The PDK used here is ASAP7 with modified .lib files: the timing, capacitance and power values were changed, while the .lef, .gds and wire RC files are unchanged. All results below are for the modified .lib, and differ from what the original PDK gives.

`src/rtl/if_pkg.sv`:
```
// Shared types for the instruction-fetch controller.
// Fetch FSM states, fetch packet bundle and the NOP encoding.
package if_pkg;

    localparam logic [31:0] NOP_INST = 32'h0000_0013;

    typedef enum logic [1:0] {
        REQ,
        WAIT,
        HOLD,
        DRAIN
    } fetch_state_e;

    typedef struct packed {
        logic [31:0] inst;
        logic [31:0] pc;
    } fetch_pkt_t;

    function automatic logic [31:0] pc_next(input logic [31:0] pc);
        return pc + 32'd4;
    endfunction

endpackage

```
`src/rtl/if_fetch_ctrl_if.sv`:
```
// Instruction-memory request/response channel.
// master = fetch controller, slave = instruction memory.
interface if_fetch_ctrl_if;

    logic        imem_req_valid;
    logic        imem_req_ready;
    logic [31:0] imem_req_addr;
    logic        imem_rsp_valid;
    logic [31:0] imem_rsp_data;

    modport master (
        output imem_req_valid,
        output imem_req_addr,
        input  imem_req_ready,
        input  imem_rsp_valid,
        input  imem_rsp_data
    );

    modport slave (
        input  imem_req_valid,
        input  imem_req_addr,
        output imem_req_ready,
        output imem_rsp_valid,
        output imem_rsp_data
    );

endinterface

```
`src/rtl/if_skid_buf.sv`:
```
// One-entry fetch packet buffer with load/unload/clear.
// Serves as both the decode output slot and the skid entry.
module if_skid_buf
    import if_pkg::*;
#(
    parameter logic [31:0] EMPTY_INST = 32'h0000_0013
) (
    input  logic       clk,
    input  logic       nrst,
    input  logic       load,
    input  logic       unload,
    input  logic       clear,
    input  fetch_pkt_t din,
    output fetch_pkt_t dout,
    output logic       full
);

    // clear beats load beats unload; emptying keeps the pc field
    always_ff @(posedge clk) begin
        if (!nrst || clear) begin
            dout <= {EMPTY_INST, 32'h0};
            full <= 1'b0;
        end else if (load) begin
            dout <= din;
            full <= 1'b1;
        end else if (unload) begin
            dout.inst <= EMPTY_INST;
            full      <= 1'b0;
        end
    end

endmodule

```
`src/rtl/if_fetch_ctrl.sv`:
```
// Instruction-fetch controller: owns the PC, issues one imem
// request at a time and feeds {inst, pc, valid} to decode.
module if_fetch_ctrl
    import if_pkg::*;
#(
    parameter logic [31:0] RESET_PC = 32'h0000_0000,
    parameter logic [31:0] NOP_INST = if_pkg::NOP_INST
) (
    input  logic                    clk,
    input  logic                    nrst,
    input  logic                    stall,
    input  logic                    redirect,
    input  logic [31:0]             redirect_pc,
    if_fetch_ctrl_if.master         imem,
    output logic [31:0]             inst_out,
    output logic [31:0]             pc_out,
    output logic                    inst_valid
);

    fetch_state_e state;
    logic [31:0]  pc;
    logic [31:0]  req_pc;

    fetch_pkt_t   rsp_pkt;
    fetch_pkt_t   slot_d;
    fetch_pkt_t   slot_q;
    fetch_pkt_t   skid_q;
    logic         slot_full;
    logic         skid_full;
    logic         slot_load;
    logic         skid_load;
    logic         skid_unload;
    logic         consume;
    logic         hs;
    logic         rsp_valid;

    assign imem.imem_req_valid = (state == REQ);
    assign imem.imem_req_addr  = pc;

    assign hs        = imem.imem_req_valid & imem.imem_req_ready;
    assign rsp_valid = imem.imem_rsp_valid;
    assign consume   = slot_full & ~stall;
    assign rsp_pkt   = {imem.imem_rsp_data, req_pc};

    // steer a response or the skid entry into the output slot
    always_comb begin
        slot_load   = 1'b0;
        skid_load   = 1'b0;
        skid_unload = 1'b0;
        slot_d      = rsp_pkt;
        if (!redirect) begin
            unique case (1'b1)
                (state == WAIT) && rsp_valid: begin
                    if (!slot_full || consume) slot_load = 1'b1;
                    else                       skid_load = 1'b1;
                end
                (state == HOLD) && skid_full && consume: begin
                    slot_load   = 1'b1;
                    skid_unload = 1'b1;
                    slot_d      = skid_q;
                end
                default: ;
            endcase
        end
    end

    // fetch FSM and PC; redirect lands in DRAIN while a request is in flight
    always_ff @(posedge clk) begin
        if (!nrst) begin
            state  <= REQ;
            pc     <= RESET_PC;
            req_pc <= '0;
        end else if (redirect) begin
            pc <= redirect_pc;
            if (((state == REQ) && hs) ||
                (((state == WAIT) || (state == DRAIN)) && !rsp_valid))
                state <= DRAIN;
            else
                state <= REQ;
        end else begin
            unique case (state)
                REQ: if (hs) begin
                    req_pc <= pc;
                    pc     <= pc_next(pc);
                    state  <= WAIT;
                end
                WAIT: if (rsp_valid) begin
                    state <= slot_load ? REQ : HOLD;
                end
                HOLD: if (consume) begin
                    state <= REQ;
                end
                DRAIN: if (rsp_valid) begin
                    state <= REQ;
                end
                default: state <= REQ;
            endcase
        end
    end

    if_skid_buf #(
        .EMPTY_INST (NOP_INST)
    ) u_slot (
        .clk    (clk),
        .nrst   (nrst),
        .load   (slot_load),
        .unload (consume),
        .clear  (redirect),
        .din    (slot_d),
        .dout   (slot_q),
        .full   (slot_full)
    );

    if_skid_buf #(
        .EMPTY_INST (NOP_INST)
    ) u_skid (
        .clk    (clk),
        .nrst   (nrst),
        .load   (skid_load),
        .unload (skid_unload),
        .clear  (redirect),
        .din    (rsp_pkt),
        .dout   (skid_q),
        .full   (skid_full)
    );

    assign inst_out   = slot_q.inst;
    assign pc_out     = slot_q.pc;
    assign inst_valid = slot_full;

    // a response is only legal while a request is outstanding
    a_rsp_in_flight: assert property (
        @(posedge clk) disable iff (!nrst)
        rsp_valid |-> ((state == WAIT) || (state == DRAIN))
    );

endmodule

```
`src/flat_wrapper.sv`:
```
// flat-port wrapper written by rule: the top's interface ports become plain ports
module if_fetch_ctrl_flat import if_pkg::*;
#(
    parameter logic [31:0] RESET_PC = 32'h0000_0000,
    parameter logic [31:0] NOP_INST = if_pkg::NOP_INST
)
  (clk, nrst, stall, redirect, redirect_pc, inst_out, pc_out, inst_valid, imem_imem_req_valid, imem_imem_req_addr, imem_imem_req_ready, imem_imem_rsp_valid, imem_imem_rsp_data);
  if_fetch_ctrl_if imem_i ();
  input  logic clk;
  input  logic nrst;
  input  logic stall;
  input  logic redirect;
  input  logic [31:0] redirect_pc;
  output logic [31:0] inst_out;
  output logic [31:0] pc_out;
  output logic inst_valid;
  output wire logic [$bits(imem_i.imem_req_valid)-1:0] imem_imem_req_valid;
  output wire logic [$bits(imem_i.imem_req_addr)-1:0] imem_imem_req_addr;
  input wire logic [$bits(imem_i.imem_req_ready)-1:0] imem_imem_req_ready;
  input wire logic [$bits(imem_i.imem_rsp_valid)-1:0] imem_imem_rsp_valid;
  input wire logic [$bits(imem_i.imem_rsp_data)-1:0] imem_imem_rsp_data;
  assign imem_imem_req_valid = imem_i.imem_req_valid;
  assign imem_imem_req_addr = imem_i.imem_req_addr;
  assign imem_i.imem_req_ready = imem_imem_req_ready;
  assign imem_i.imem_rsp_valid = imem_imem_rsp_valid;
  assign imem_i.imem_rsp_data = imem_imem_rsp_data;
  if_fetch_ctrl #(.RESET_PC(RESET_PC), .NOP_INST(NOP_INST)) u_core (.clk(clk), .nrst(nrst), .stall(stall), .redirect(redirect), .redirect_pc(redirect_pc), .imem(imem_i), .inst_out(inst_out), .pc_out(pc_out), .inst_valid(inst_valid));
endmodule
```
`config.mk`:
```
export PLATFORM = asap7
export DESIGN_NAME = if_fetch_ctrl_flat
export DESIGN_NICKNAME = d
export VERILOG_FILES = /design/src/rtl/if_pkg.sv /design/src/rtl/if_fetch_ctrl_if.sv /design/src/rtl/if_skid_buf.sv /design/src/rtl/if_fetch_ctrl.sv /design/src/flat_wrapper.sv
export SDC_FILE = /design/constraint.sdc
export NUM_CORES = 1
export LEC_CHECK = 0
export CAP_MARGIN = 20
export CORE_MARGIN = 1
export CORE_UTILIZATION = 55
export CORNER = TC
export DETAILED_ROUTE_END_ITERATION = 12
export DONT_BUFFER_PORTS = 1
export HOLD_SLACK_MARGIN = 3.0
export PLACE_DENSITY = 0.73
export SYNTH_ARGS = -nofsm -noshare
export SYNTH_HDL_FRONTEND = slang
export SYNTH_SLANG_ARGS = --single-unit
export TC_NLDM_LIB_FILES = /design/modified/asap7sc7p5t_AO_RVT_TT_nldm_211120.lib /design/modified/asap7sc7p5t_INVBUF_RVT_TT_nldm_220122.lib /design/modified/asap7sc7p5t_OA_RVT_TT_nldm_211120.lib /design/modified/asap7sc7p5t_SIMPLE_RVT_TT_nldm_211120.lib /design/modified/asap7sc7p5t_SEQ_RVT_TT_nldm_220123.lib
```
`constraint.sdc`:
```
# times in ps, capacitances in fF
create_clock -name clk -period 830 [get_ports clk]
set_input_delay 124.5 -clock clk [delete_from_list [all_inputs] [get_ports clk]]
set_output_delay 124.5 -clock clk [all_outputs]
set_load 0.5 [all_outputs]
```
`asap7_excerpts/config.mk`:
```
# Excerpt of asap7/config.mk
# The design's config.mk overrides what is set with ?=.
export DONT_USE_CELLS          = *x1p*_ASAP7* *xp*_ASAP7*
export DONT_USE_CELLS          += SDF* ICG*
export IO_PLACER_H             ?= M4
export IO_PLACER_V             ?= M5
export PLACE_DENSITY ?= 0.60
export MIN_ROUTING_LAYER       ?= M2
export MIN_CLK_ROUTING_LAYER   ?= M4
export MAX_ROUTING_LAYER       ?= M7
```
`asap7_excerpts/tech.lef`:
```
# Excerpt of asap7/lef/asap7_tech_1x_201209.lef
LAYER M1
  TYPE ROUTING ;
  DIRECTION VERTICAL ;
  PITCH 0.036 ;
  WIDTH 0.018 ;
END M1
LAYER M2
  TYPE ROUTING ;
  DIRECTION HORIZONTAL ;
  WIDTH 0.018 ;
  PITCH 0.045 0.036 ;
END M2
LAYER M3
  TYPE ROUTING ;
  DIRECTION VERTICAL ;
  PITCH 0.036 ;
  WIDTH 0.018 ;
END M3
LAYER M4
  TYPE ROUTING ;
  DIRECTION HORIZONTAL ;
  PITCH 0.048 ;
  WIDTH 0.024 ;
END M4
LAYER M5
  TYPE ROUTING ;
  DIRECTION VERTICAL ;
  PITCH 0.048 ;
  WIDTH 0.024 ;
END M5
LAYER M6
  TYPE ROUTING ;
  DIRECTION HORIZONTAL ;
  PITCH 0.064 ;
  WIDTH 0.032 ;
END M6
LAYER M7
  TYPE ROUTING ;
  DIRECTION VERTICAL ;
  PITCH 0.064 ;
  WIDTH 0.032 ;
  TYPE ROUTING ;
  DIRECTION VERTICAL ;
END M7
# Excerpt of asap7/lef/asap7sc7p5t_28_R_1x_220121a.lef
SITE asap7sc7p5t
  CLASS CORE ;
  SIZE 0.054 BY 0.270 ;
END asap7sc7p5t
```
`asap7_excerpts/setRC.tcl`:
```
# Excerpt of asap7/setRC.tcl
# Resistance in kohm and capacitance in fF, per um of wire. Final timing uses extracted values instead.
set_layer_rc -layer M2 -resistance 4.62311E-02 -capacitance 1.84542E-01
set_layer_rc -layer M3 -resistance 3.63251E-02 -capacitance 1.53955E-01
set_layer_rc -layer M4 -resistance 2.03083E-02 -capacitance 1.89434E-01
set_layer_rc -layer M5 -resistance 1.93005E-02 -capacitance 1.71593E-01
set_layer_rc -layer M6 -resistance 1.18619E-02 -capacitance 1.76146E-01
set_layer_rc -layer M7 -resistance 1.25311E-02 -capacitance 1.47030E-01
set_wire_rc -signal -resistance 3.23151E-02 -capacitance 1.73323E-01
set_wire_rc -clock -resistance 5.13971E-02 -capacitance 1.44549E-01
```
`asap7_excerpts/modified/cells.lib`:
```
/* Modified .lib (not the original ASAP7 values) */
/* Excerpt of the modified library that the flow read. It holds, for a selection of cell families,
   the type with the most total area after synthesis of run 1. It also covers part of the worst
   setup path after layout of run 1. Delay tables are given for some arcs of that path, cut to the
   rows and columns near its slews and loads. Of an arc's conditions, only those that set its delay
   on the path are kept. Further tables are examples, with their first few index points only. All
   files have the units and conditions of the first. Everything else is left out. */
/* /design/modified/asap7sc7p5t_AO_RVT_TT_nldm_211120.lib (modified) */
library (asap7sc7p5t_AO_RVT_TT_nldm_211120) {
  delay_model : table_lookup;
  capacitive_load_unit (1,ff);
  leakage_power_unit : "1pW";
  time_unit : "1ps";
  voltage_unit : "1V";
  nom_voltage : 0.7;
  lu_table_template (delay_template_7x7_x1) {
    variable_1 : input_net_transition;
    variable_2 : total_output_net_capacitance;
  }
  cell (AO211x2_ASAP7_75t_R) {
    area : 0.23328;
    pin (Y) {
      direction : output;
      function : "(A1 * A2) + (B) + (C)";
      timing () {
        related_pin : "B";
        timing_sense : positive_unate;
        timing_type : combinational;
        when : "(A1 * !A2 * !C)";
        cell_fall (delay_template_7x7_x1) {
          index_1 ("5, 10, 20");
          index_2 ("11.52, 23.04, 46.08");
          values ( \
            "60.5288, 87.3488, 140.274", \
            "62.3563, 89.1934, 142.12", \
            "65.8815, 92.7205, 145.653" \
          );
        }
      }
    }
    pin (A1) {
      direction : input;
      capacitance : 0.787047;
    }
    pin (A2) {
      direction : input;
      capacitance : 0.741579;
    }
    pin (B) {
      direction : input;
      capacitance : 0.713517;
    }
    pin (C) {
      direction : input;
      capacitance : 0.748086;
    }
  }
  cell (AO22x1_ASAP7_75t_R) {
    area : 0.13122;
    leakage_power () {
      value : 93.2237;
    }
    pin (Y) {
      direction : output;
      function : "(A1 * A2) + (B1 * B2)";
    }
    pin (A1) {
      direction : input;
      capacitance : 0.324759;
    }
    pin (A2) {
      direction : input;
      capacitance : 0.355461;
    }
    pin (B1) {
      direction : input;
      capacitance : 0.345331;
    }
    pin (B2) {
      direction : input;
      capacitance : 0.368395;
    }
  }
}
/* /design/modified/asap7sc7p5t_INVBUF_RVT_TT_nldm_220122.lib (modified) */
library (asap7sc7p5t_INVBUF_RVT_TT_nldm_211120) {
  lu_table_template (delay_template_7x7_x1) {
    variable_1 : input_net_transition;
    variable_2 : total_output_net_capacitance;
  }
  power_lut_template (power_template_7x7_x1) {
    variable_1 : input_transition_time;
    variable_2 : total_output_net_capacitance;
  }
  cell (BUFx2_ASAP7_75t_R) {
    area : 0.0729;
    leakage_power () {
      value : 143.247;
    }
    pin (Y) {
      direction : output;
      function : "A";
      timing () {
        related_pin : "A";
        timing_sense : positive_unate;
        timing_type : combinational;
        cell_rise (delay_template_7x7_x1) {
          index_1 ("5, 10, 20");
          index_2 ("1.44, 2.88");
          values ( \
            "15.768, 18.8551", \
            "17.4231, 20.4454", \
            "20.4311, 23.4738" \
          );
        }
      }
    }
    pin (A) {
      direction : input;
      capacitance : 0.486194;
    }
  }
  cell (INVx1_ASAP7_75t_R) {
    area : 0.04374;
    leakage_power () {
      value : 41.4386;
    }
    pin (Y) {
      direction : output;
      function : "!A";
      timing () {
        related_pin : "A";
        timing_sense : negative_unate;
        timing_type : combinational;
        cell_rise (delay_template_7x7_x1) {
          index_1 ("5, 10");
          index_2 ("0.72, 1.44");
          values ( \
            "8.35765, 11.9079", \
            "10.5262, 14.0552" \
          );
        }
      }
      internal_power () {
        related_pin : "A";
        rise_power (power_template_7x7_x1) {
          index_1 ("5, 10, 20");
          index_2 ("0.72, 1.44, 2.88");
          values ( \
            "0.0826717, 0.0848348, 0.0862961", \
            "0.0790412, 0.0810818, 0.0817068", \
            "0.0777682, 0.0790582, 0.0816224" \
          );
        }
      }
    }
    pin (A) {
      direction : input;
      capacitance : 0.638526;
    }
  }
}
/* /design/modified/asap7sc7p5t_OA_RVT_TT_nldm_211120.lib (modified) */
library (asap7sc7p5t_OA_RVT_TT_nldm_211120) {
  lu_table_template (delay_template_7x7_x1) {
    variable_1 : input_net_transition;
    variable_2 : total_output_net_capacitance;
  }
  power_lut_template (power_template_7x7_x1) {
    variable_1 : input_transition_time;
    variable_2 : total_output_net_capacitance;
  }
  cell (OA211x2_ASAP7_75t_R) {
    area : 0.11664;
    leakage_power () {
      value : 123.588;
    }
    pin (Y) {
      direction : output;
      function : "(A1 * B * C) + (A2 * B * C)";
      internal_power () {
        related_pin : "C";
        when : "(!A1 * A2 * B)";
        rise_power (power_template_7x7_x1) {
          index_1 ("5, 10, 20");
          index_2 ("1.44, 2.88");
          values ( \
            "0.124067, 0.128142", \
            "0.122767, 0.126934", \
            "0.121842, 0.125689" \
          );
        }
      }
    }
    pin (A1) {
      direction : input;
      capacitance : 0.556425;
    }
    pin (A2) {
      direction : input;
      capacitance : 0.589275;
    }
    pin (B) {
      direction : input;
      capacitance : 0.448946;
    }
    pin (C) {
      direction : input;
      capacitance : 0.461078;
    }
  }
  cell (OA21x2_ASAP7_75t_R) {
    area : 0.10206;
    pin (Y) {
      direction : output;
      function : "(A1 * B) + (A2 * B)";
      timing () {
        related_pin : "B";
        timing_sense : positive_unate;
        timing_type : combinational;
        when : "(A1 * !A2)";
        cell_rise (delay_template_7x7_x1) {
          index_1 ("160, 320");
          index_2 ("1.44, 2.88");
          values ( \
            "46.108, 50.3045", \
            "57.912, 62.543" \
          );
        }
      }
    }
    pin (A1) {
      direction : input;
      capacitance : 0.63234;
    }
    pin (A2) {
      direction : input;
      capacitance : 0.666776;
    }
    pin (B) {
      direction : input;
      capacitance : 0.652826;
    }
  }
}
/* /design/modified/asap7sc7p5t_SIMPLE_RVT_TT_nldm_211120.lib (modified) */
library (asap7sc7p5t_SIMPLE_RVT_TT_nldm_211120) {
  lu_table_template (delay_template_7x7_x1) {
    variable_1 : input_net_transition;
    variable_2 : total_output_net_capacitance;
  }
  cell (AND3x1_ASAP7_75t_R) {
    area : 0.08748;
    leakage_power () {
      value : 100.76;
    }
    pin (Y) {
      direction : output;
      function : "(A * B * C)";
      timing () {
        related_pin : "A";
        timing_sense : positive_unate;
        timing_type : combinational;
        cell_rise (delay_template_7x7_x1) {
          index_1 ("5, 10");
          index_2 ("0.72, 1.44, 2.88");
          values ( \
            "25.8458, 30.309, 37.942", \
            "27.3748, 31.8939, 39.4391" \
          );
        }
      }
    }
    pin (A) {
      direction : input;
      capacitance : 0.583857;
    }
    pin (B) {
      direction : input;
      capacitance : 0.547485;
    }
    pin (C) {
      direction : input;
      capacitance : 0.546767;
    }
  }
  cell (NAND2x1_ASAP7_75t_R) {
    area : 0.08748;
    leakage_power () {
      value : 120.431;
    }
    pin (Y) {
      direction : output;
      function : "(!A) + (!B)";
    }
    pin (A) {
      direction : input;
      capacitance : 1.20802;
    }
    pin (B) {
      direction : input;
      capacitance : 1.2082;
    }
  }
  cell (NAND3x2_ASAP7_75t_R) {
    area : 0.2916;
    pin (Y) {
      direction : output;
      function : "(!A) + (!B) + (!C)";
      timing () {
        related_pin : "C";
        timing_sense : negative_unate;
        timing_type : combinational;
        cell_rise (delay_template_7x7_x1) {
          index_1 ("160, 320");
          index_2 ("23.04, 46.08");
          values ( \
            "151.493, 211.933", \
            "209.556, 288.257" \
          );
        }
      }
    }
    pin (A) {
      direction : input;
      capacitance : 3.22548;
    }
    pin (B) {
      direction : input;
      capacitance : 3.15293;
    }
    pin (C) {
      direction : input;
      capacitance : 2.9093;
    }
  }
  cell (NOR2x1_ASAP7_75t_R) {
    area : 0.08748;
    leakage_power () {
      value : 64.8296;
    }
    pin (Y) {
      direction : output;
      function : "(!A * !B)";
      timing () {
        related_pin : "A";
        timing_sense : negative_unate;
        timing_type : combinational;
        cell_rise (delay_template_7x7_x1) {
          index_1 ("5, 10, 20");
          index_2 ("0.72, 1.44");
          values ( \
            "13.4844, 17.5607", \
            "15.669, 19.7775", \
            "19.1375, 23.7092" \
          );
        }
      }
    }
    pin (A) {
      direction : input;
      capacitance : 1.17159;
    }
    pin (B) {
      direction : input;
      capacitance : 1.1901;
    }
  }
  cell (OR2x2_ASAP7_75t_R) {
    area : 0.08748;
    pin (Y) {
      direction : output;
      function : "(A) + (B)";
      timing () {
        related_pin : "B";
        timing_sense : positive_unate;
        timing_type : combinational;
        cell_fall (delay_template_7x7_x1) {
          index_1 ("40, 80, 160");
          index_2 ("1.44, 2.88");
          values ( \
            "31.6028, 34.9048", \
            "39.5722, 43.0217", \
            "50.4481, 54.1857" \
          );
        }
      }
    }
    pin (A) {
      direction : input;
      capacitance : 0.496583;
    }
    pin (B) {
      direction : input;
      capacitance : 0.510349;
    }
  }
  cell (OR3x1_ASAP7_75t_R) {
    area : 0.08748;
    leakage_power () {
      value : 109.653;
    }
    pin (Y) {
      direction : output;
      function : "(A) + (B) + (C)";
    }
    pin (A) {
      direction : input;
      capacitance : 0.579679;
    }
    pin (B) {
      direction : input;
      capacitance : 0.542001;
    }
    pin (C) {
      direction : input;
      capacitance : 0.542281;
    }
  }
  cell (XNOR2x2_ASAP7_75t_R) {
    area : 0.16038;
    leakage_power () {
      value : 241.268;
    }
    pin (Y) {
      direction : output;
      function : "(A * B) + (!A * !B)";
      timing () {
        related_pin : "A";
        timing_sense : positive_unate;
        timing_type : combinational;
        when : "B";
        cell_rise (delay_template_7x7_x1) {
          index_1 ("5, 10, 20");
          index_2 ("1.44, 2.88, 5.76");
          values ( \
            "33.5162, 39.1725, 48.8862", \
            "35.2833, 40.9389, 50.6546", \
            "38.7241, 44.361, 54.0405" \
          );
        }
      }
    }
    pin (A) {
      direction : input;
      capacitance : 1.04074;
    }
    pin (B) {
      direction : input;
      capacitance : 1.00617;
    }
  }
}
/* /design/modified/asap7sc7p5t_SEQ_RVT_TT_nldm_220123.lib (modified) */
library (asap7sc7p5t_SEQ_RVT_TT_nldm_220123) {
  lu_table_template (delay_template_7x7) {
    variable_1 : input_net_transition;
    variable_2 : total_output_net_capacitance;
  }
  power_lut_template (passive_power_template_7x1) {
    variable_1 : input_transition_time;
  }
  cell (DFFHQNx1_ASAP7_75t_R) {
    area : 0.2916;
    leakage_power () {
      value : 163.113;
    }
    pin (QN) {
      direction : output;
      function : "IQN";
      timing () {
        related_pin : "CLK";
        timing_sense : non_unate;
        timing_type : rising_edge;
        cell_fall (delay_template_7x7) {
          index_1 ("10, 20");
          index_2 ("5.76, 11.52, 23.04");
          values ( \
            "80.4208, 103.11, 145.097", \
            "84.0225, 106.72, 148.699" \
          );
        }
      }
    }
    pin (CLK) {
      direction : input;
      capacitance : 0.583925;
      internal_power () {
        when : "(!D * !QN)";
        fall_power (passive_power_template_7x1) {
          index_1 ("5, 10");
          values ( \
            "0.608267, 0.604629" \
          );
        }
      }
    }
    pin (D) {
      direction : input;
      capacitance : 0.687351;
    }
    ff (IQN,IQNN) {
      clocked_on : "CLK";
      next_state : "!D";
    }
  }
}
```
Results with the modified .lib:
; ---- Yosys cells after proc, flatten, opt, wreduce, memory -nomap -nowiden
; Index checks and enable logic that the tools add are counted.
; Widths: inputs -> output; s select.
[totals]
register_bits = 196
latch_bits = 0
ramBits = 0
mem_bits_ro = 0
input_bits = 70
output_inout_bits = 98
elab_cells = 70
mem_count = 0
[classes]
addsub = 1
n_mul = 0
div = 0
magnitude_cmp = 0
eq_ne = 7
n_shift = 0
mux = 29
bitwise = 4
n_reduce_logical = 20
[ops]
columns = op, count
row1 = $mux 32, 7
row2 = $mux 64, 2
row3 = $add 32x3->32 const B, 1
row4 = $mux 2, 7
row5 = $mux 1, 11
row6 = $ne 3x3->1 const B, 3
row7 = $pmux 2 s4, 1
row8 = $reduce_bool 2->1, 4
row9 = $logic_and 1x1->1, 5
row10 = $eq 2x2->1 const B, 2
row11 = $logic_or 1x1->1, 4
row12 = $reduce_and 4->1, 1
row13 = $logic_not 1->1, 3
row14 = $ne 3x2->1 const B, 1
row15 = $reduce_and 3->1, 1
row16 = $and 1x1->1, 2
row17 = $eq 2x1->1 const B, 1
row18 = $logic_not 2->1, 1
row19 = $not 1->1, 2
row20 = $pmux 1 s2, 1
row21 = $reduce_and 2->1, 1

; ---- Depth between registers and ports, before layout
; Gate-level depths: netlist of run 1.
[logic_depth]
depth_word = 10
depth_mapped = 9
ltp_nobuf = 5

; ---- Hierarchy
; A second synthesis of run 1 with hierarchy kept.
[unflattened]
hier_cells = 1284
hier_area_um2 = 147.958
[by_module_without_submodules]
columns = mod, n_inst, cells_each, area_per_inst_um2
row1 = if_skid_buf, 2, 354, 42.151
row2 = if_fetch_ctrl, 1, 576, 63.656

; ---- Worst setup path before layout of run 1
; OpenSTA, ideal clock, no wires.
[synth_path]
kind = input to register
startpoint = input port redirect
endpoint = register u_core.u_skid.dout[23] (netlist bit)
arrival_time_ps = 320.9
t_required_ps = 807.7
setup_slack_ps = 486.7
stages = 7
path_buffers = 3
cell_sequence = OR2x2 > OR4x1 > BUFx2 > BUFx2 > BUFx2 > NAND2x1 > OA211x2
[synth_between]
elab_chain_cells = 1
elab_cells_between_ends = 2
classes_between = 1 x mux / 1 x reduce/logical
[synth_lines]
columns = element, line
row1 = from (decl), flat_wrapper.sv:12  ; input logic redirect;
row2 = $mux 1 or $logic_or 1x1->1 (tied branches), "if_fetch_ctrl.sv:51, if_skid_buf.sv:20"
row3 = to (signal assigned), if_skid_buf.sv:21  ; dout <= {EMPTY_INST, 32'h0};
row4 = to (signal assigned), if_skid_buf.sv:24  ; dout <= din;
row5 = to (decl), if_skid_buf.sv:14  ; output fetch_pkt_t dout,
; Parallel ways exist; a longest one is shown, timed or not.
; A chain may end at the register's enable or synchronous reset.

; ---- Worst setup path in the final report of run 1
[layout_path]
startpoint = register u_core.state[0]
endpoint = register u_core.u_slot.dout[56] (netlist bit)
[layout_between]
elab_chain_cells = 6
elab_cells_between_ends = 11
classes_between = 2 x eq/ne / 5 x mux / 4 x reduce/logical
[layout_lines]
columns = element, line
row1 = from (decl), if_fetch_ctrl.sv:20  ; fetch_state_e state;
row2 = from (signal assigned), if_fetch_ctrl.sv:88  ; state <= slot_load ? REQ : HOLD;
row3 = $eq 2x2->1, if_fetch_ctrl.sv:57  ; (state == HOLD) && skid_full && consume: begin
row4 = $logic_and 1x1->1 (2 in a row), if_fetch_ctrl.sv:57
row5 = $pmux 1 s2 or $mux 64 (tied branches), if_fetch_ctrl.sv:52  ; unique case (1'b1)
row6 = $mux 1 or $mux 64 (tied branches), if_fetch_ctrl.sv:51  ; if (!redirect) begin
row7 = $mux 32 or $reduce_bool 2->1 (tied branches), n/a
row8 = to (signal assigned), if_skid_buf.sv:21
row9 = to (signal assigned), if_skid_buf.sv:24
row10 = to (decl), if_skid_buf.sv:14
; Parallel ways exist; a longest one is shown, timed or not.

; ---- Use of the excerpt's cells after synthesis of run 1
[synth_cells_by_type]
columns = cell, count, total_area_um2
row1 = DFFHQNx1, 196, 57.154
row2 = OA211x2, 99, 11.547
row3 = INVx1, 166, 7.261
row4 = NAND2x1, 79, 6.911
row5 = OA21x2, 67, 6.838
row6 = BUFx2, 82, 5.978
row7 = OR3x1, 57, 4.986
row8 = AND3x1, 51, 4.461
row9 = AO22x1, 32, 4.199
row10 = NOR2x1, 39, 3.412
row11 = OR2x2, 13, 1.137
row12 = XNOR2x2, 7, 1.123
row13 = NAND3x2, 2, 0.583
row14 = AO211x2, 1, 0.233
row15 = other types (21), 198, 22.351
row16 = total, 1089, 138.175

; ---- Worst setup path after layout of run 1, arc by arc
; Loads are pin plus wire capacitance. Wire resistance can move a delay away from a plain table lookup.
[layout_launch]
kind = register to register
launch_clock_arrival_ps = 75.1
[layout_path_arcs]
columns = cell, pins, edges, wire_delay_in_ps, in_slew_ps, load_fF, arc_delay_ps, out_arrival_ps
row1 = DFFHQNx1, CLK to QN, rise to fall, 0.0, 17.6, 8.06, 91.9, 166.9
row2 = OR2x2, B to Y, fall to fall, 0.8, 77.9, 1.43, 39.1, 206.8
row3 = AO211x2, B to Y, fall to fall, 0.1, 12.6, 35.81, 112.2, 319.1
row4 = NAND3x2, C to Y, fall to rise, 3.2, 196.1, 29.07, 178.9, 501.2
row5 = OA21x2, B to Y, rise to rise, 7.8, 233.3, 0.75, 49.4, 558.4
row6 = OA211x2, A2 to Y, rise to rise, 0.1, 16.9, 0.78, 28.5, 586.9
[layout_path_end]
arrival_time_ps = 587.0
t_required_ps = 891.5
setup_slack_ps = 304.5

Results with the modified .lib:
==> results of run 1 <==
[kinds of logic after synthesis]
logic type	count (synthesis)	synth area share, %
simple gates	327	21.65
buf+inv	274	11.58
xor+xnor	13	1.572
compound gates	279	23.84
flops	196	41.36
[layout make-up]
cell class / instances / area [um2]
multi-input combinational: 619 / 65.03
fill: 1331 / 107.9
timing repair buffer: 6 / 0.6415
sequential: 196 / 57.15
inverter: 167 / 7.334
clock buffer: 18 / 3.485
tap: 116 / 3.383
clock inverter: 13 / 2.814
[layer usage]
layer  part of all wire (%)  vias up
M1                        -     3484
M2                       38     4669
M3                       46      498
M4                       11      137
M5                      5.8        2
M6                        0        0
M7                        0        -
[metrics by stage]
stage	power, mW	cell area [um2]
6_report	0.5646	139.8
5_1_grt	0.5769	139.8
4_1_cts	0.5674	139.8
3_5_place_dp	0.3614	133.5
3_3_place_gp	0.3610	133.5
2_1_floorplan	0.3623	138.2
[state kept, by name, summed over array words and instances (netlist names)]
name                       flops
u_core.imem.imem_req_addr     32
u_core.req_pc                 32
u_core.state                   2
u_core.u_skid.dout            64
u_core.u_skid.full             1
u_core.u_slot.dout            64
u_core.u_slot.full             1
[power by group]
part	switching, mW	internal [mW]
clock network	0.132	0.0828
registers	0.00767	0.306
logic	0.0220	0.0144
[synthesized netlist by cell type]
master and instances:
OR5x1 7, AO22x1 32, OR4x2 1, NAND2x1 79
INVx3 1, AND2x4 1, AO221x1 7, BUFx6f 7
OR2x2 13, BUFx4f 3, NOR3x1 3, OAI21x1 13
XNOR2x2 7, OR4x1 22, AND5x1 2, BUFx2 82
AND4x1 1, OA31x2 1, INVx1 166, AO32x1 4
NOR2x1 39, BUFx3 15, DFFHQNx1 196, AND3x1 51
AO21x2 3, AND2x2 49, NAND3x2 2, OA21x2 67
AO21x1 15, OA211x2 99, OAI22x1 33, XNOR2x1 6
AO211x2 1, AOI21x1 4, OR3x1 57
[worst paths after layout]
kind                           from                             to  slack [ps]
hold reg to reg   u_core.req_pc[14]         u_core.u_slot.dout[14]          78
hold / removal      redirect_pc[16]  u_core.imem.imem_req_addr[16]          55
setup / recovery    u_core.state[0]         u_core.u_slot.dout[56]         305
setup reg to reg    u_core.state[0]         u_core.u_slot.dout[56]         305
==> summary.md, run 1 <==
| Metric | Value |
|---|---|
| # IOs | `168` |
| Synth area leader | `DFFHQNx1` |
| Via-per-instance ratio | `7.744` |
| Slowest cell on the critical path | `NAND3x2` |
| Final antenna-violating net count | `0` |
| Most common cell after layout, fill and taps aside | `DFFHQNx1` |
| Global-route usage over all layers | `10.22%` |
| Endpoint class of the critical path | `flop` |
| R2R cell count | `5` |
| M2 usage | `23.58%` |
| Setup TNS | `0 ps` |
| Warning count from the yosys run | `1` |
| Final hold violations | `0` |
| Cells along the critical path | `OR2x2 > AO211x2 > NAND3x2 > OA21x2 > OA211x2` |
| Clock Tree Buf Depth | `2` |
| Synth Instances | `1089` |
| Worst-Skew Late Latency | `78 ps` |
| Setup bufs post-CTS | `0` |
| WL M3 | `1249 um` |
| Hold buffers post-CTS | `0` |
| Outcome | `completed` |
| Via count | `8790` |
| Initial Utilization | `55.77%` |
| GR M4 Demand/Resource | `4.285%` |
| Detailed Route WL | `2730 um` |
| Syn nets | `1159` |
| Drt drc | `0` |
| CTS tree | `built` |
| Chip width | `17.85 um` |
| Routing usage on M3 | `18.89%` |
| Die area | `318.6 um2` |
| Share of cells above drive strength 1 | `27.67%` |
| Buf/Inv on CP | `0` |
| Dpl cells | `1104` |
| Final worst slack | `304.5 ps` |
| Slowest Stage Delay on Critical Path | `179 ps` |
| GR Overflow Total | `0` |
| DR WL M4 | `296 um` |
| Crit-path leading delay family | `simple AND/OR/NAND/NOR gates` |
| Post-Layout Cell Count | `1135` |
| Area Overhead vs Synth | `1.203%` |
| Period utilization | `63.31%` |
| Sequential element share of the synthesized area | `41.36%` |
| Die Span Y | `17.85 um` |
| Core area | `247.8 um2` |
| CP arrival | `587 ps` |
| GP Congestion | `0.5413` |
| Max-Cap Viols | `0` |
| Pre-antenna DRT Iters | `4` |
| Fin nets | `1077` |
| M2 WL | `1026 um` |
| Hold Crit Class | `primary input to flop` |
| GR peak layer | `M2` |
| Clk sinks | `196` |
| Synth Area per Inst | `0.1269 um2` |
| Number of stages on the worst setup path | `5` |
| Dpl ws | `267.7 ps` |
| Power density over the cells | `4037 nW/um2` |
| Row count | `58` |
| Netlist cell types | `35` |
| WS Path Type | `flop to flop` |
| FMAX | `1903 MHz` |
| Least-Margin Pin Slew | `262.2 ps` |
| Area fraction of the dominant cell type after synthesis | `41.36%` |
| Lkg Pwr | `106.2 nW` |
| Largest net degree at the start of global routing | `86` |
| I/O Buffers | `0` |
| Hold WS | `54.95 ps` |
| Max FO, Critical Path | `36` |
| Largest cells by area after synthesis | `DFFHQNx1, OA211x2, INVx1` |
| Hpwl dp | `1762 um` |
| CTS Root Cell | `BUFx4` |
| # setup viols final | `0` |
| Yosys reg bits | `196` |
| Fin Clk Skew | `7.092 ps` |
| Diodes inserted | `0` |
| Drt first-iter violations | `219` |
| DR WL/cell | `2.405 um` |
| Fin util | `56.44%` |
| CTS clock-pin slew for the worst setup and hold paths | `22 ps` |
| Final Critical Period | `525.5 ps` |
| Post-CTS Resized | `0` |
| Worst path required time | `892 ps` |
| Slew Limit Fails | `0` |
| Most frequent cells in the layout | `DFFHQNx1, INVx1, OA211x2, NAND2x1, OA21x2` |
| Vias in the first global route | `8000` |
| RSZ-0062 raised after global routing | `false` |
| Min-Delay Path Depth | `2` |
| CTS HTree Levels | `4` |
| Post-synth design cell area | `138.2 um2` |
| First-pass GRT wire length | `4245 um` |
| VDD IR max | `1348 uV` |
| Max-Slew Margin vs Limit | `18.07%` |
| CTS buffer count | `17` |
| Startpoint Class | `flop` |
No activity file was read; power rests on OpenSTA's default activity.
==> run 2: changes to the inputs <==
clock period = 500 ps   (was 830 ps; I/O delays follow)
Results with the modified .lib:
==> summary.md, run 2 (same netlist as run 1, synthesis figures left out) <==
| Metric | Value |
|---|---|
| Outcome | `completed (unchanged)` |
| CTS Root Cell | `BUFx4 (unchanged)` |
| CTS clock-pin slew for the worst setup and hold paths | `20 ps (was 22 ps)` |
| Vias in the first global route | `8132 (was 8000)` |
| Placement Cell Area | `134.4 um2 (was 133.5 um2)` |
| Most common cell after layout, fill and taps aside | `DFFHQNx1 (unchanged)` |
| Final worst slack | `92.76 ps (was 304.5 ps)` |
| FMAX | `2456 MHz (was 1903 MHz)` |
| CTS buffer count | `17 (unchanged)` |
| # setup viols final | `0 (unchanged)` |
| Via-per-instance ratio | `7.888 (was 7.744)` |
| Post-CTS Resized | `0 (unchanged)` |
| Slowest Stage Delay on Critical Path | `91 ps (was 179 ps)` |
| # IOs | `168 (unchanged)` |
| Chip width | `17.85 um (unchanged)` |
| WL M3 | `1231 um (was 1249 um)` |
| CTS tree | `built (unchanged)` |
| DR WL/cell | `2.358 um (was 2.405 um)` |
| CP most frequent cell | `NAND2x1` |
| Drt drc | `0 (unchanged)` |
| Least-Margin Pin Slew | `218.6 ps (was 262.2 ps)` |
| Hold Crit Class | `primary input to flop (unchanged)` |
| RSZ-0062 raised after global routing | `false (unchanged)` |
| Period utilization | `81.45% (was 63.31%)` |
| Share of cells above drive strength 1 | `28.52% (was 27.67%)` |
| Largest net degree at the start of global routing | `98 (was 86)` |
| Hold buffers post-CTS | `1 (was 0)` |
| Final hold violations | `0 (unchanged)` |
| Dpl ws | `101.3 ps (was 267.7 ps)` |
| Setup bufs post-CTS | `0 (unchanged)` |
| Fin Clk Skew | `10.78 ps (was 7.092 ps)` |
| Clock Tree Buf Depth | `2 (unchanged)` |
| Post-Layout Cell Count | `1147 (was 1135)` |
| Power density over the cells | `6661 nW/um2 (was 4037 nW/um2)` |
| Worst-Skew Late Latency | `82 ps (was 78 ps)` |
| Core area | `247.8 um2 (unchanged)` |
| Slowest cell on the critical path | `OA21x2 (was NAND3x2)` |
| Dpl cells | `1111 (was 1104)` |
| Pre-antenna DRT Iters | `4 (unchanged)` |
| Area Overhead vs Synth | `1.678% (was 1.203%)` |
| Final Critical Period | `407.2 ps (was 525.5 ps)` |
| Diodes inserted | `0 (unchanged)` |
| Fin area | `140.5 um2 (was 139.8 um2)` |
| Detailed Route WL | `2705 um (was 2730 um)` |
| Max-Slew Margin vs Limit | `31.70% (was 18.07%)` |
| Setup TNS | `0 ps (unchanged)` |
| Hpwl dp | `1773 um (was 1762 um)` |
| Startpoint Class | `flop (unchanged)` |
| Cells along the critical path | `NAND2x1 > AO211x2 > OA21x2 > BUFx3 > NAND2x1 > OA211x2 (was OR2x2 > AO211x2 > NAND3x2 > OA21x2 > OA211x2)` |
| Fin nets | `1088 (was 1077)` |
| Die area | `318.6 um2 (unchanged)` |
| Global-route usage over all layers | `10.02% (was 10.22%)` |
| DR WL M4 | `311 um (was 296 um)` |
| GR Overflow Total | `0 (unchanged)` |
| Die Span Y | `17.85 um (unchanged)` |
| GP Congestion | `0.5446 (was 0.5413)` |
| Lkg Pwr | `108.3 nW (was 106.2 nW)` |
| Max-Cap Viols | `0 (unchanged)` |
| Max FO, Critical Path | `24 (was 36)` |
| WS Path Type | `flop to flop (unchanged)` |
| Slew Limit Fails | `0 (unchanged)` |
| Row count | `58 (unchanged)` |
| M2 WL | `1017 um (was 1026 um)` |
| Most frequent cells in the layout | `DFFHQNx1, INVx1, OA211x2, NAND2x1, OA21x2 (unchanged)` |
| I/O Buffers | `0 (unchanged)` |
| First-pass GRT wire length | `4171 um (was 4245 um)` |
| Final antenna-violating net count | `0 (unchanged)` |
| CP arrival | `478 ps (was 587 ps)` |
| VDD IR max | `2537 uV (was 1348 uV)` |
| Drt first-iter violations | `202 (was 219)` |
| CTS HTree Levels | `4 (unchanged)` |
| R2R Setup Slk | `93 ps (was 305 ps)` |
| Largest registers | `u_core.u_skid.dout: 64 flops, u_core.u_slot.dout: 64 flops (unchanged)` |
| Fin util | `56.70% (was 56.44%)` |
| Via count | `9048 (was 8790)` |
| Clk sinks | `196 (unchanged)` |
| Endpoint class of the critical path | `flop (unchanged)` |
| Initial Utilization | `55.77% (unchanged)` |
| Worst path required time | `571 ps (was 892 ps)` |
-- run 2: cell types whose count changed in the layout (fill, tap and decap cells not counted), sizes merged --
cell     change
INV          +4
BUF         +10
CKINVDC      -2
-- run 2: power breakdown --
group	total, mW	switching, mW	internal, mW
Combinational	0.0622	0.0372	0.0249
Clock	0.354	0.220	0.134
Sequential	0.520	0.0126	0.507
-- run 2: worst paths after layout --
| kind | endpoint | from | depth (start not counted) |
|---|---|---|---|
| max | u_core.u_slot.dout[38] | u_core.state[1] | 6 |
| min | u_core.imem.imem_req_addr[21] | redirect_pc[21] | 1 |
| max reg2reg | u_core.u_slot.dout[38] | u_core.state[1] | 6 |
| min reg2reg | u_core.u_slot.dout[14] | u_core.req_pc[14] | 2 |
-- run 2: per-layer routing --
layer / track usage (%) / vias to the layer above / share of wire [%]
M1: - / 3505 / -
M2: 22.68 / 4842 / 38
M3: 18.96 / 564 / 46
M4: 4.224 / 133 / 11
M5: 3.574 / 4 / 5.4
M6: 0 / 0 / 0
M7: 0 / - / 0
-- run 2: through the flow --
stage	total power, mW	hold slack, ps
2_1_floorplan	0.6013	78.23
3_3_place_gp	0.6000	82.71
3_5_place_dp	0.6004	82.57
4_1_cts	0.9399	4.902
5_1_grt	0.9554	4.086
6_report	0.9358	8.740
-- run 2: area by class of cell --
type,instances,area [um2]
Timing Repair Buffer,17,1.779
Fill cell,1274,107.3
Clock inverter,15,2.449
Tap cell,116,3.383
Multi-Input combinational cell,619,65.03
Inverter,167,7.334
Clock buffer,17,3.368
Sequential cell,196,57.15
-- run 2: worst max-delay path, delay by kind of cell, from the launching register on --
kind                   cells  cell delay [ps]
buffers and inverters      1               52
and+or+nand+nor            2               60
AOI/OAI and AO/OA          3              188
DFF                        1               90
